$ cat src/rtl/port_queue_scheduler.sv
// -----------------------------------------------------------------------------
// port_queue_scheduler
//   Packet scheduler for one egress port. It keeps a packet count for each
//   priority queue of the port. It picks the next priority to read, using
//   either strict priority or weighted round robin. It issues one grant per
//   packet and does not grant again until the read path reports that packet's
//   EOP. It also returns per-priority full and almost_full flags to the write
//   side.
//
// Ports
//   clk          in   system clock, all logic on the rising edge
//   rst          in   asynchronous, active-low reset
//   sp0_wrr1     in   0 = strict priority, 1 = weighted round robin
//   wrr_weight   in   WRR weight of prio p at [p*WGT_W +: WGT_W] (0 acts as 1)
//   ready        in   downstream can accept a packet of prio p
//   enq_vld      in   one packet for this port was committed to SRAM
//   enq_prio     in   priority of the enqueued packet
//   pkt_done     in   read path sent the EOP of the granted packet
//   gnt_vld      out  1-cycle pulse: read the head packet of gnt_prio
//   gnt_prio     out  granted priority, held until the next grant
//   busy         out  a grant is outstanding
//   full         out  cnt[p] == DEPTH
//   almost_full  out  cnt[p] >= DEPTH - AF_MARGIN
//   enq_drop     out  1-cycle pulse: enqueue rejected because the queue is full
// -----------------------------------------------------------------------------
module port_queue_scheduler #(
    parameter int NUM_PRIO  = 8,
    parameter int PRIO_W    = 3,
    parameter int DEPTH     = 64,
    parameter int CNT_W     = 7,
    parameter int AF_MARGIN = 4,
    parameter int WGT_W     = 4
) (
    input  logic                      clk,
    input  logic                      rst,
    input  logic                      sp0_wrr1,
    input  logic [NUM_PRIO*WGT_W-1:0] wrr_weight,
    input  logic [NUM_PRIO-1:0]       ready,
    input  logic                      enq_vld,
    input  logic [PRIO_W-1:0]         enq_prio,
    input  logic                      pkt_done,
    output logic                      gnt_vld,
    output logic [PRIO_W-1:0]         gnt_prio,
    output logic                      busy,
    output logic [NUM_PRIO-1:0]       full,
    output logic [NUM_PRIO-1:0]       almost_full,
    output logic                      enq_drop
);

    typedef enum logic {
        ST_IDLE = 1'b0,
        ST_BUSY = 1'b1
    } state_t;

    state_t              r_state;
    state_t              w_state_nxt;

    logic [CNT_W-1:0]    r_cnt [NUM_PRIO];
    logic [PRIO_W-1:0]   r_ptr;
    logic [WGT_W:0]      r_credit;
    logic                r_gnt_vld;
    logic [PRIO_W-1:0]   r_gnt_prio;
    logic                r_enq_drop;

    logic [NUM_PRIO-1:0] w_elig;
    logic [NUM_PRIO-1:0] w_inc;
    logic [NUM_PRIO-1:0] w_dec;
    logic [PRIO_W-1:0]   w_sp_sel;
    logic [PRIO_W-1:0]   w_scan_sel;
    logic [PRIO_W-1:0]   w_wrr_sel;
    logic [PRIO_W-1:0]   w_sel;
    logic [WGT_W-1:0]    w_wgt;
    logic [WGT_W-1:0]    w_eff_wgt;
    logic                w_stay;
    logic [PRIO_W-1:0]   w_ptr_nxt;
    logic [WGT_W:0]      w_credit_nxt;
    logic                w_grant;

    // ---------------------------------------------------------------------
    // Queue status derived from the counters
    // ---------------------------------------------------------------------
    always_comb begin
        for (int p = 0; p < NUM_PRIO; p++) begin
            w_elig[p]      = (r_cnt[p] != '0) && ready[p];
            full[p]        = (r_cnt[p] == CNT_W'(DEPTH));
            almost_full[p] = (r_cnt[p] >= CNT_W'(DEPTH - AF_MARGIN));
        end
    end

    // ---------------------------------------------------------------------
    // Strict priority: the lowest eligible index wins. The loop runs
    // downwards so that the last match it assigns is the lowest index.
    // ---------------------------------------------------------------------
    always_comb begin
        // NOTE: every combinational output gets a default before any branch;
        // a path that leaves it unassigned would infer a latch.
        w_sp_sel = '0;
        for (int p = NUM_PRIO - 1; p >= 0; p--) begin
            if (w_elig[p]) begin
                w_sp_sel = PRIO_W'(p);
            end
        end
    end

    // ---------------------------------------------------------------------
    // Weighted round robin.
    // The current pointer keeps the grant while it is eligible and has
    // credit left in its turn. Otherwise the scan starts at ptr+1. The scan
    // ends back at ptr itself, so a sole eligible queue whose turn is used
    // up still gets served, and it starts a fresh turn.
    // ---------------------------------------------------------------------
    always_comb begin
        w_wgt      = wrr_weight[r_ptr*WGT_W +: WGT_W];
        w_eff_wgt  = (w_wgt == '0) ? WGT_W'(1) : w_wgt;
        w_stay     = w_elig[r_ptr] && (r_credit < {1'b0, w_eff_wgt});

        w_scan_sel = r_ptr;
        for (int k = NUM_PRIO; k >= 1; k--) begin
            if (w_elig[(int'(r_ptr) + k) % NUM_PRIO]) begin
                w_scan_sel = PRIO_W'((int'(r_ptr) + k) % NUM_PRIO);
            end
        end

        if (w_stay) begin
            w_wrr_sel    = r_ptr;
            w_ptr_nxt    = r_ptr;
            w_credit_nxt = r_credit + (WGT_W+1)'(1);
        end else begin
            w_wrr_sel    = w_scan_sel;
            w_ptr_nxt    = w_scan_sel;
            w_credit_nxt = (WGT_W+1)'(1);
        end
    end

    // ---------------------------------------------------------------------
    // FSM next-state logic. The mode and the weights only take effect here
    // in IDLE, so they cannot disturb a grant that is already outstanding.
    // ---------------------------------------------------------------------
    always_comb begin
        w_state_nxt = r_state;
        w_grant     = 1'b0;
        w_sel       = sp0_wrr1 ? w_wrr_sel : w_sp_sel;
        case (r_state)
            ST_IDLE: begin
                if (|w_elig) begin
                    w_grant     = 1'b1;
                    w_state_nxt = ST_BUSY;
                end
            end
            ST_BUSY: begin
                if (pkt_done) begin
                    w_state_nxt = ST_IDLE;
                end
            end
            default: w_state_nxt = ST_IDLE;
        endcase
    end

    // ---------------------------------------------------------------------
    // Counter steering. A grant can only pick a queue with a nonzero count,
    // so the decrement never underflows. An enqueue into a full queue is
    // accepted only when a grant on the same queue frees a slot on the same
    // edge.
    // ---------------------------------------------------------------------
    always_comb begin
        for (int p = 0; p < NUM_PRIO; p++) begin
            w_dec[p] = w_grant && (w_sel == PRIO_W'(p));
            w_inc[p] = enq_vld && (enq_prio == PRIO_W'(p)) &&
                       ((r_cnt[p] != CNT_W'(DEPTH)) || w_dec[p]);
        end
    end

    // ---------------------------------------------------------------------
    // Sequential state
    // ---------------------------------------------------------------------
    // NOTE: clocked state is written with non-blocking assignments, so every
    // register samples the values from before the edge.
    always_ff @(posedge clk or negedge rst) begin
        if (!rst) begin
            r_state    <= ST_IDLE;
            r_gnt_vld  <= 1'b0;
            r_gnt_prio <= '0;
            r_enq_drop <= 1'b0;
            r_ptr      <= '0;
            r_credit   <= '0;
            // NOTE: the counter array is built from flops, not from a RAM
            // macro, so it can be and must be cleared by reset.
            for (int p = 0; p < NUM_PRIO; p++) begin
                r_cnt[p] <= '0;
            end
        end else begin
            r_state    <= w_state_nxt;
            r_gnt_vld  <= w_grant;
            r_enq_drop <= enq_vld && full[enq_prio] && !w_dec[enq_prio];
            if (w_grant) begin
                r_gnt_prio <= w_sel;
                if (sp0_wrr1) begin
                    r_ptr    <= w_ptr_nxt;
                    r_credit <= w_credit_nxt;
                end
            end
            for (int p = 0; p < NUM_PRIO; p++) begin
                if (w_inc[p] && !w_dec[p]) begin
                    r_cnt[p] <= r_cnt[p] + CNT_W'(1);
                end else if (w_dec[p] && !w_inc[p]) begin
                    r_cnt[p] <= r_cnt[p] - CNT_W'(1);
                end
            end
        end
    end

    assign gnt_vld  = r_gnt_vld;
    assign gnt_prio = r_gnt_prio;
    assign busy     = (r_state == ST_BUSY);
    assign enq_drop = r_enq_drop;

endmodule

$ cat config.mk
export PLATFORM = ihp-sg13g2
export DESIGN_NAME = port_queue_scheduler
export DESIGN_NICKNAME = d
export VERILOG_FILES = /design/src/rtl/port_queue_scheduler.sv
export SDC_FILE = /design/constraint.sdc
export NUM_CORES = 1
export LEC_CHECK = 0
export BUFFER_PORTS_ARGS = -buffer_cell sg13g2_buf_2
export CAP_MARGIN = 20
export CORE_MARGIN = 17
export CORE_UTILIZATION = 55
export DETAILED_ROUTE_END_ITERATION = 12
export PLACE_DENSITY = 0.79
export SYNTH_ARGS = -nofsm -noshare
export SYNTH_HDL_FRONTEND = slang
export SYNTH_SLANG_ARGS = --single-unit
$ cat constraint.sdc
create_clock -name clk -period 2.3 [get_ports clk]
set_input_delay 0.115 -clock clk [delete_from_list [all_inputs] [get_ports clk]]
set_output_delay 0.115 -clock clk [all_outputs]
set_load 0.02 [all_outputs]
$ cat ihp-sg13g2_excerpts/config.mk
# Excerpt of ihp-sg13g2/config.mk
# The design's config.mk overrides what is set with ?=.
export DONT_USE_CELLS += \
sg13g2_lgcp_1 \
sg13g2_sighold \
sg13g2_slgcp_1 \
sg13g2_dfrbp_2
export IO_PLACER_V ?= Metal2
export IO_PLACER_H ?= Metal3
export CORE_MARGIN ?= 17.5
export PLACE_DENSITY ?= 0.65
export MIN_ROUTING_LAYER    ?= Metal2
export MAX_ROUTING_LAYER    ?= Metal5
$ cat ihp-sg13g2_excerpts/tech.lef
# Excerpt of ihp-sg13g2/lef/sg13g2_tech.lef
LAYER Metal1
  TYPE ROUTING ;
  DIRECTION HORIZONTAL ;
  PITCH 0.42 ;
  WIDTH 0.16 ;
END Metal1
LAYER Metal2
  TYPE ROUTING ;
  DIRECTION VERTICAL ;
  PITCH 0.48 ;
  WIDTH 0.20 ;
END Metal2
LAYER Metal3
  TYPE ROUTING ;
  DIRECTION HORIZONTAL ;
  PITCH 0.42 ;
  WIDTH 0.20 ;
END Metal3
LAYER Metal4
  TYPE ROUTING ;
  DIRECTION VERTICAL ;
  PITCH 0.48 ;
  WIDTH 0.20 ;
END Metal4
LAYER Metal5
  TYPE ROUTING ;
  DIRECTION HORIZONTAL ;
  PITCH 0.42 ;
  WIDTH 0.20 ;
END Metal5
# Excerpt of ihp-sg13g2/lef/sg13g2_stdcell.lef
SITE CoreSite
  CLASS CORE ;
  SIZE 0.48 BY 3.78 ;
END CoreSite
$ cat ihp-sg13g2_excerpts/setRC.tcl
# Excerpt of ihp-sg13g2/setRC.tcl
# kohm/um and pF/um, for estimates until the routed wires are extracted.
set_layer_rc -layer Metal2 -resistance 2.53519E-03 -capacitance 1.69121E-04
set_layer_rc -layer Metal3 -resistance 1.54329E-03 -capacitance 1.82832E-04
set_layer_rc -layer Metal4 -resistance 6.31424E-04 -capacitance 1.66454E-04
set_layer_rc -layer Metal5 -resistance 6.84051E-04 -capacitance 8.57431E-05
set_wire_rc -signal -resistance 2.07259E-03 -capacitance 1.73072E-04
set_wire_rc -clock -resistance 2.48603E-03 -capacitance 1.44812E-04
$ cat ihp-sg13g2_excerpts/cells.lib
/* Parts of the Liberty data used for synthesis and timing (excerpt, values as in the source). It
   holds, for a selection of cell families, the type with the most instances after synthesis. Some
   cells of the worst setup path after synthesis are included. Delay tables are given for some arcs
   of that path. The other tables are samples, cut to their first index points. Everything else is
   left out. */
/* ihp-sg13g2/lib/sg13g2_stdcell_typ_1p20V_25C.lib */
library (sg13g2_stdcell_typ_1p20V_25C) {
  delay_model : table_lookup;
  capacitive_load_unit (1,pf);
  leakage_power_unit : "1pW";
  time_unit : "1ns";
  voltage_unit : "1V";
  nom_temperature : 25;
  nom_voltage : 1.2;
  operating_conditions (sg13g2_stdcell_typ_1p20V_25C) {
    process : 1;
    temperature : 25;
    voltage : 1.2;
  }
  lu_table_template (TIMING_DELAY_7x7ds1) {
    variable_1 : input_net_transition;
    variable_2 : total_output_net_capacitance;
  }
  power_lut_template (passive_POWER_7x1ds1) {
    variable_1 : input_transition_time;
  }
  cell (sg13g2_dfrbpq_1) {
    area : 48.9888;
    cell_leakage_power : 510.516;
    pin (Q) {
      direction : "output";
      function : "IQ";
    }
    pin (CLK) {
      direction : "input";
      capacitance : 0.00276968;
      internal_power () {
        rise_power (passive_POWER_7x1ds1) {
          index_1 ("0.0186, 0.0966, 0.174");
          values ( \
            "0.0110468, 0.0106605, 0.0106869" \
          );
        }
      }
    }
    pin (D) {
      direction : "input";
      capacitance : 0.00141962;
    }
    pin (RESET_B) {
      direction : "input";
      capacitance : 0.00508666;
    }
    ff (IQ,IQN) {
      clear : "RESET_B'";
      clocked_on : "CLK";
      next_state : "D";
    }
  }
  cell (sg13g2_nand2_1) {
    area : 7.2576;
    cell_leakage_power : 81.2456;
    pin (Y) {
      direction : "output";
      function : "!(A*B)";
    }
    pin (A) {
      direction : "input";
      capacitance : 0.00288593;
    }
    pin (B) {
      direction : "input";
      capacitance : 0.00297812;
    }
  }
  cell (sg13g2_nand4_1) {
    area : 10.8864;
    pin (Y) {
      direction : "output";
      function : "!(A*B*C*D)";
      timing () {
        related_pin : "D";
        timing_sense : negative_unate;
        timing_type : combinational;
        cell_rise (TIMING_DELAY_7x7ds1) {
          index_1 ("0.0186, 0.0966, 0.174, 0.3294, 0.6408, 1.263, 2.5074");
          index_2 ("0.001, 0.0234, 0.039, 0.0648, 0.108, 0.18, 0.3");
          values ( \
            "0.0341768, 0.100116, 0.144279, 0.215922, 0.335954, 0.535494, 0.867365", \
            "0.0675785, 0.143957, 0.188561, 0.260605, 0.380482, 0.580152, 0.911983", \
            "0.0875561, 0.180406, 0.228904, 0.302921, 0.423152, 0.622513, 0.954425", \
            "0.114669, 0.238489, 0.297781, 0.382214, 0.509177, 0.710683, 1.04267", \
            "0.150398, 0.323961, 0.403129, 0.511877, 0.66282, 0.881918, 1.22168", \
            "0.191884, 0.435827, 0.548341, 0.695211, 0.89544, 1.16492, 1.54821", \
            "0.234669, 0.573732, 0.735272, 0.947858, 1.22359, 1.58963, 2.07837" \
          );
        }
      }
    }
    pin (A) {
      direction : "input";
      capacitance : 0.00287103;
    }
    pin (B) {
      direction : "input";
      capacitance : 0.00301034;
    }
    pin (C) {
      direction : "input";
      capacitance : 0.00302907;
    }
    pin (D) {
      direction : "input";
      capacitance : 0.00299934;
    }
  }
  cell (sg13g2_nor2_1) {
    area : 7.2576;
    cell_leakage_power : 82.9235;
    pin (Y) {
      direction : "output";
      function : "!(A+B)";
    }
    pin (A) {
      direction : "input";
      capacitance : 0.00304068;
    }
    pin (B) {
      direction : "input";
      capacitance : 0.00291906;
    }
  }
  cell (sg13g2_nor3_1) {
    area : 9.072;
    pin (Y) {
      direction : "output";
      function : "!(A+B+C)";
      timing () {
        related_pin : "C";
        timing_sense : negative_unate;
        timing_type : combinational;
        cell_fall (TIMING_DELAY_7x7ds1) {
          index_1 ("0.0186, 0.0966, 0.174, 0.3294, 0.6408, 1.263, 2.5074");
          index_2 ("0.001, 0.0234, 0.039, 0.0648, 0.108, 0.18, 0.3");
          values ( \
            "0.0238641, 0.073307, 0.106512, 0.161756, 0.253213, 0.406276, 0.661392", \
            "0.0474234, 0.119443, 0.155677, 0.211543, 0.303687, 0.456569, 0.71159", \
            "0.0598103, 0.153787, 0.196343, 0.257812, 0.352501, 0.50582, 0.760773", \
            "0.0751983, 0.2049, 0.259877, 0.334762, 0.441658, 0.601925, 0.857949", \
            "0.0941247, 0.279164, 0.354322, 0.453758, 0.587643, 0.774778, 1.05012", \
            "0.113784, 0.379457, 0.488376, 0.625412, 0.808695, 1.04882, 1.38001", \
            "0.127289, 0.50184, 0.662337, 0.86494, 1.12072, 1.45502, 1.88945" \
          );
        }
      }
    }
    pin (A) {
      direction : "input";
      capacitance : 0.00301098;
    }
    pin (B) {
      direction : "input";
      capacitance : 0.00302226;
    }
    pin (C) {
      direction : "input";
      capacitance : 0.00289876;
    }
  }
}
; After elaboration in Yosys (flattened, before gate mapping)
; Index checks and enable logic that the tools add are counted.
[word_totals]
register_bits = 70
[classes]
addsub = 25
n_lt_le_gt_ge = 19
n_eq_ne = 30
n_shift = 1
mux = 70
bitwise_logic = 9
reduce_logical = 105
[ops]
columns = operator, n
row1 = 7-bit two-way mux, 16
row2 = "7-bit by 1-bit adder with 7-bit output, second input constant", 8
row3 = "7-bit == test, second input constant", 8
row4 = "7-bit by 6-bit >= comparator with 1-bit output, second input constant", 8
row5 = "7-bit inequality test, second input constant", 8
row6 = 7-bit nonzero test, 8
row7 = "7-bit by 1-bit subtractor with 7-bit output, second input constant", 8
row8 = 3-bit two-way mux, 18
row9 = 1-bit logical AND, 51
row10 = "4-bit by 5-bit less-than comparator with 1-bit output, second input constant", 8
row11 = 1-bit binary-select mux with 3-bit select, 11
row12 = 32-bit by 6-bit indexed part select with 4-bit output, 1
row13 = "3-bit == test, second input constant", 8
row14 = 3-bit OR reduction, 8
row15 = 1-bit two-way mux, 22
row16 = 1-bit zero test, 17
row17 = 2-bit nonzero test, 8
row18 = "3-bit adder, second input constant", 4
row19 = "3-bit by 2-bit == test with 1-bit output, second input constant", 4
row20 = "1-bit AND, first input constant", 8
row21 = 1-bit logical OR, 8
row22 = "3-bit by 4-bit less-than comparator with 1-bit output, second input constant", 2
row23 = 8-bit OR reduction, 1
row24 = "3-bit by 1-bit adder with 3-bit output, second input constant", 2
row25 = other kinds (11), 14

; Logic depth before layout (Yosys ltp)
[logic_depth]
depth_word = 24
ltp_mapped = 18
ltp_nobuf = 12

; Worst setup path after synthesis
; No wires, ideal clock.
[synth_path]
kind = register to register
from = register r_cnt[3] in the netlist's numbering
to = register r_cnt[54] in the netlist's numbering
arrival_ps = 2207
required_time_ps = 2176
slack_ps = -31
path_stages_with_launch = 19
path_buffers = 6
synth_period_minus_slack_ps = 2331
cell_sequence = dfrbpq_1 -> buf_2 -> or4_1 -> buf_1 -> o21ai_1 -> nand4_1 -> nand4_1 -> buf_2 -> nor3_1 -> or4_1 -> mux2_1 -> a221oi_1 -> buf_8 -> buf_8 -> and4_1 -> buf_2 -> nand4_1 -> o21ai_1 -> xor2_1
[synth_via]
elab_chain_cells = 22
elab_cells_between_ends = 60
cone_classes = mux: 47 / reduce/logical: 13
[synth_rtl]
columns = item, line
row1 = from (decl), 58  ; logic [CNT_W-1:0] r_cnt [NUM_PRIO];
row2 = "from (signal, indexed assignment)", 204  ; r_cnt[p] <= r_cnt[p] + CNT_W'(1);
row3 = "from (signal, indexed assignment)", 206  ; r_cnt[p] <= r_cnt[p] - CNT_W'(1);
row4 = 7-bit nonzero test (*), 84  ; w_elig[p] = (r_cnt[p] != '0) && ready[p];
row5 = 1-bit logical AND (*), 84
row6 = 1-bit binary-select mux with 3-bit select, 119  ; if (w_elig[(int'(r_ptr) + k) % NUM_PRIO]) begin
row7 = 1-bit two-way mux (implied by the code) (2 in a row), 119
row8 = 3-bit two-way mux (8 in a row), 119
row9 = 3-bit two-way mux, 124  ; if (w_stay) begin
row10 = 3-bit two-way mux, 142  ; w_sel = sp0_wrr1 ? w_wrr_sel : w_sp_sel;
row11 = 3-bit zero test, 167  ; w_dec[p] = w_grant && (w_sel == PRIO_W'(p));
row12 = 1-bit logical AND (*), 167
row13 = 1-bit logical OR, 169  ; ((r_cnt[p] != CNT_W'(DEPTH)) || w_dec[p]);
row14 = 1-bit logical AND, 168  ; w_inc[p] = enq_vld && (enq_prio == PRIO_W'(p)) &&
row15 = 1-bit zero test, 205  ; end else if (w_dec[p] && !w_inc[p]) begin
row16 = 1-bit logical AND, 205
row17 = 2-bit nonzero test (no line), -
; Every way passes the cells marked *; elsewhere a longest branch is shown, timed or not. The select of a mux whose other input is x is not followed.
; A chain may end at the register's enable or synchronous reset.

; Final worst setup path
[layout_path]
from = register r_ptr[0]
to = register r_cnt[26] in the netlist's numbering
[layout_via]
elab_chain_cells = 21
elab_cells_between_ends = 59
cone_classes = add/sub: 8 / order compare: 1 / eq/ne: 1 / shift: 1 / mux: 38 / reduce/logical: 10
[layout_rtl]
columns = item, line
row1 = from (decl), 59  ; logic [PRIO_W-1:0] r_ptr;
row2 = from (signal assigned), 198  ; r_ptr <= w_ptr_nxt;
row3 = 3-bit by 1-bit adder with 3-bit output, "119, 120"
row4 = 1-bit binary-select mux with 3-bit select, 119
row5 = 1-bit two-way mux (implied by the code) (2 in a row), 119
row6 = 3-bit two-way mux (8 in a row), 119
row7 = 3-bit two-way mux (*), 124
row8 = 3-bit two-way mux (*), 142
row9 = 3-bit == test (*), 167
row10 = 1-bit logical AND (*), 167
row11 = 1-bit logical OR, 169
row12 = 1-bit logical AND, 168
row13 = 1-bit zero test, 205
row14 = 1-bit logical AND, 205
row15 = 2-bit nonzero test (no line), -
; Marks and branches as above.

; Cells and area after synthesis, for the excerpt's cell types
[synth_cells_by_type]
columns = cell, n, area_um2
row1 = dfrbpq_1, 69, 3380.2
row2 = nor2_1, 66, 479.0
row3 = nand2_1, 49, 355.6
row4 = nor3_1, 30, 272.2
row5 = nand4_1, 15, 163.3
row6 = types not in the excerpt (33), 529, 6216.6
row7 = total, 758, 10866.9

; Worst setup path after synthesis, arc by arc
; No wires, ideal clock.
[synth_launch]
kind = register to register
launch_clk_at_ns = 0.0000
[synth_arcs]
columns = cell, arc, edges, input_transition_ns, load_pF, arc_delay_ns
row1 = dfrbpq_1, CLK to Q, rise to fall, 0.0000, 0.0026, 0.1492
row2 = buf_2, A to X, fall to fall, 0.0190, 0.0225, 0.0901
row3 = or4_1, A to X, fall to fall, 0.0468, 0.0022, 0.2006
row4 = buf_1, A to X, fall to fall, 0.0398, 0.0122, 0.0894
row5 = o21ai_1, A1 to Y, fall to rise, 0.0476, 0.0090, 0.1337
row6 = nand4_1, C to Y, rise to fall, 0.1262, 0.0053, 0.1475
row7 = nand4_1, D to Y, fall to rise, 0.1091, 0.0027, 0.0767
row8 = buf_2, A to X, rise to rise, 0.0525, 0.0145, 0.0931
row9 = nor3_1, C to Y, rise to fall, 0.0424, 0.0023, 0.0343
row10 = or4_1, D to X, fall to fall, 0.0459, 0.0056, 0.1678
row11 = mux2_1, A1 to X, fall to fall, 0.0506, 0.0030, 0.1165
row12 = a221oi_1, A2 to Y, fall to rise, 0.0367, 0.0087, 0.1944
row13 = buf_8, A to X, rise to rise, 0.1773, 0.0265, 0.1295
row14 = buf_8, A to X, rise to rise, 0.0340, 0.0396, 0.0785
row15 = and4_1, A to X, rise to rise, 0.0337, 0.0027, 0.1258
row16 = buf_2, A to X, rise to rise, 0.0402, 0.0211, 0.0974
row17 = nand4_1, D to Y, rise to fall, 0.0548, 0.0031, 0.1119
row18 = o21ai_1, B1 to Y, fall to rise, 0.0827, 0.0052, 0.0634
row19 = xor2_1, B to X, rise to rise, 0.0940, 0.0014, 0.1075
[synth_capture]
arrival_ns = 2.2073
required_time_ns = 2.1764
slack_ns = -0.0308

==> metrics <==
result of the run=complete, but fails checks; violated checks=max-fanout violations, negative setup slack; uppermost layer routed=Metal5; GR Overflow Total=0; share of the yosys chip area belonging to registers=31.1%; final hold slack=26.1 ps; max incr delay on CP=between 200 and 300 ps; largest net degree at the start of global routing=17; Max Clk Rate=approximately 380 MHz; Net Sw Frac=37.2%; worst path cell trace=buf_1 -> and2_2 -> and2_2 -> buf_2 -> a22oi_1 -> and4_2 -> o21ai_1 -> or4_1 -> mux2_1 -> a221oi_1 -> buf_2 -> buf_8 -> buf_16 -> and3_2 -> nand3_1 -> a22oi_1 -> xnor2_1; sequential power share=27.7%; synthesized area per cell=around 14 um2; reported net switching power=3.55 mW; min Tclk post-route=2630 ps; Remaining DRCs=0; CTS sink count=69; half-perimeter wire length after detailed placement=20900 um; FP Rows=36; ratio of cells with drive above 1 in the final layout=24.8%; Clock Tree Buf Depth=2; growth of design area from synthesis to finish=34.1%; latest clock arrival within the worst-skew pair=300 ps; Tcrit/Tclk final=114%; clock network fraction of total power=15.9%; Starting Density=57.0%; number of warning messages in the yosys log=1; final antenna diode count=0; setup violators final=57; number of max-capacitance violations reported=0; worst-margin pin slew=295 ps; Starting DRT DRC Count=916; clock buffer count from CTS=17; Setup CP Type=register to register; via count of the first global-routing pass=6764; post-synthesis sequential element count=69; kind of start point of the critical path=register; clock tree from TritonCTS=done; core region area=19100 um2; Leakage=412 nW; Clock transition at path regs=around 30 ps; highest net fanout along the worst path=6; pwr/cell area=654 nW/um2; most common flop cell mapped by yosys=sg13g2_dfrbpq_1; initial antenna violation count=0; nets in the synthesized netlist=806; unrepaired setup endpoints after global routing=true; Routed wire per std cell=27.7 um; count of vias placed by the detailed router=about 7500; H-tree levels=4; number of tapcells=0; area fraction in compound gates after synthesis=between 10% and 20%; type of destination of the critical path=register; Die Area=approximately 30000 um2; Metal2 layer wirelength in the final routing=15100 um; number of max-fanout violations in the final report=1; port buffer count=~70; Final Routed Wirelength=30200 um; min-delay worst type=primary input to register; CTS root buffer=sg13g2_buf_8; area share of xor/xnor cells in the synthesized design=7.75%; required arrival time at the worst endpoint=2460 ps; antenna viol nets, final=0; Bufs and invs on worst path=5; Worst IR Drop VDD=16.5 mV; post-synthesis mux area share=6.90%; Int Pwr=5.99 mW; Mapped Area=between 10000 and 15000 um2; post-synthesis instance total=758; Max transition margin=88.2%; global-route wire length before repair=44700 um; family with the most delay on the worst path=simple AND/OR/NAND/NOR gates; width of the chip=roughly 170 um; height of the die=175 um; I/O pin count=70; number of vias per cell after detailed routing=6.85; length of the first detailed-routing pass in iterations=5; final net count=1128; gp weighted congestion=0.600; setup clock skew after layout=14.8 ps; gr usage total=12.5%; portion of total power attributed to combinational logic=56.4%; fin worst setup slack=-332 ps; total Metal3 wirelength after detailed routing=10900 um; main combinational cell family by area after synthesis=simple AND/OR/NAND/NOR gates; max-slew violations=0; number of library cell types mapped by synthesis=38; hold violation total from the final report=0; arrival time reported for the critical path endpoint=2790 ps; area share of and/or/nand/nor cells after synthesis=30.2%; Setup Slack @ Placement=-204 ps; Metal4 WL post-DR=3900 um; cell with the largest stage delay on the worst path=sg13g2_and4_2
[cell usage in the layout (no fill, tap or decap), types with 7 or more instances in the layout]
cell type        netlist  layout
sg13g2_a21oi_1        47      24
sg13g2_a21oi_2         6      29
sg13g2_a221oi_1       10      10
sg13g2_a22oi_1        37      37
sg13g2_and2_1         27      19
sg13g2_and2_2          0       8
sg13g2_and3_1         10       8
sg13g2_and4_1         12       8
sg13g2_buf_1          35     250
sg13g2_buf_16          0      18
sg13g2_buf_2          25     110
sg13g2_buf_8           8      15
sg13g2_dfrbpq_1       69      55
sg13g2_dfrbpq_2        0      14
sg13g2_inv_1          39      50
sg13g2_mux2_1         15      14
sg13g2_mux4_1         12      12
sg13g2_nand2_1        49      44
sg13g2_nand2b_1       20      20
sg13g2_nand3_1        20      20
sg13g2_nand3b_1       15      15
sg13g2_nand4_1        15      15
sg13g2_nor2_1         66      57
sg13g2_nor2_2          1      10
sg13g2_nor2b_1        12      10
sg13g2_nor3_1         30      19
sg13g2_nor3_2          2      13
sg13g2_nor4_1         14       7
sg13g2_nor4_2         14      21
sg13g2_o21ai_1        42      42
sg13g2_or2_1          12      12
sg13g2_xnor2_1        47      47
sg13g2_xor2_1         11      11
[Yosys cell counts (all sizes together), types with 14 or more instances]
library cell / instances / area [um2]
buf: 80 / 844
dfrbpq: 69 / 3380
nor2: 67 / 490
a21oi: 53 / 513
nand2: 50 / 367
xnor2: 47 / 682
o21ai: 42 / 381
inv: 39 / 212
a22oi: 37 / 401
nor3: 32 / 305
nor4: 28 / 457
and2: 27 / 245
nand2b: 20 / 181
nand3: 20 / 181
mux2: 16 / 292
nand3b: 15 / 191
nand4: 15 / 163
and4: 14 / 207
[metal layers]
| metal | GRT usage (%) | vias to the layer above |
|---|---|---|
| Metal1 | - | 3379 |
| Metal2 | 33.9 | 3351 |
| Metal3 | 16.4 | 669 |
| Metal4 | 1.85 | 62 |
| Metal5 | 0.103 | - |
[path summary, 6_finish.rpt]
| check | cells after the start | to | slack, ps | startpoint |
|---|---|---|---|---|
| setup reg to reg | 17 | r_cnt[26] | -330 | r_ptr[0] |
| hold / removal | 3 | busy | 30 | pkt_done |
| max in group asynchronous | 4 | r_cnt[14] | 1580 | rst |
| hold reg to reg | 2 | gnt_prio[1] | 310 | gnt_prio[1] |
| setup / recovery | 17 | r_cnt[26] | -330 | r_ptr[0] |
| min in group asynchronous | 1 | r_cnt[21] | 80 | rst |
[worst reg2reg max path, stage by stage, from the launching register on]
cell	delay, ps
sg13g2_dfrbpq_1	210
sg13g2_buf_1	100
sg13g2_and2_2	100
sg13g2_and2_2	90
sg13g2_buf_2	80
sg13g2_a22oi_1	190
sg13g2_and4_2	270
sg13g2_o21ai_1	100
sg13g2_or4_1	230
sg13g2_mux2_1	150
sg13g2_a221oi_1	150
sg13g2_buf_2	140
sg13g2_buf_8	90
sg13g2_buf_16	70
sg13g2_and3_2	190
sg13g2_nand3_1	110
sg13g2_a22oi_1	130
sg13g2_xnor2_1	120
[through the flow]
stage,cell area (um2),setup TNS (ps),cells,utilization (%),power [mW]
2_1_floorplan,10900,0,758,-,5.54
3_3_place_gp,12700,-2360,993,66.3,6.73
3_5_place_dp,12700,-6140,993,66.3,6.91
4_1_cts,14100,-4060,1069,74.1,8.90
5_1_grt,14600,-19660,1089,76.4,9.97
6_report,14600,-14050,1089,76.4,9.53
[area by class of cell]
cell class              count  area, um2
repair buffers            383       3340
multi-input cells         570       6810
flip-flops and latches     69       3410
fillers                   747       4500
clock inverters            11       59.9
inverters                  39        212
clock buffers              17        749
[power by group through the flow]
| stage | logic, mW | registers, mW | clock network, mW |
|---|---|---|---|
| final | 5.37 | 2.65 | 1.52 |
| after global routing | 5.71 | 2.68 | 1.58 |
| after CTS | 4.77 | 2.62 | 1.52 |
| after detailed placement | 4.29 | 2.61 | 0 |
| after global placement | 4.14 | 2.59 | 0 |
| after floorplan | 2.97 | 2.57 | 0 |
[state kept, by name, indices dropped and copies added (netlist names)]
| register | count |
|---|---|
| enq_drop | 1 |
| r_ptr | 3 |
| gnt_prio | 3 |
| r_cnt | 56 |
| gnt_vld | 1 |
| busy | 1 |
| r_credit | 4 |
[repair_timing]
action	in CTS	in global routing
gates cloned	0	0
hold buffers	1	0
endpoints found under the hold margin	1	0
endpoints found under the setup margin	57	58
setup buffers	49	30
gates resized for setup	67	59
pin swaps	59	49
[cell families (layout without fill, tap and decap cells)]
| family | Yosys count | in the layout |
|---|---|---|
| xor gates and xnor gates | 58 | 58 |
| AOI/OAI and AO/OA | 151 | 151 |
| and+or+nand+nor | 333 | 333 |
| DFF | 69 | 69 |
| buffers and inverters | 119 | 450 |
| muxes | 28 | 28 |
(Power assumes the default switching activity.)
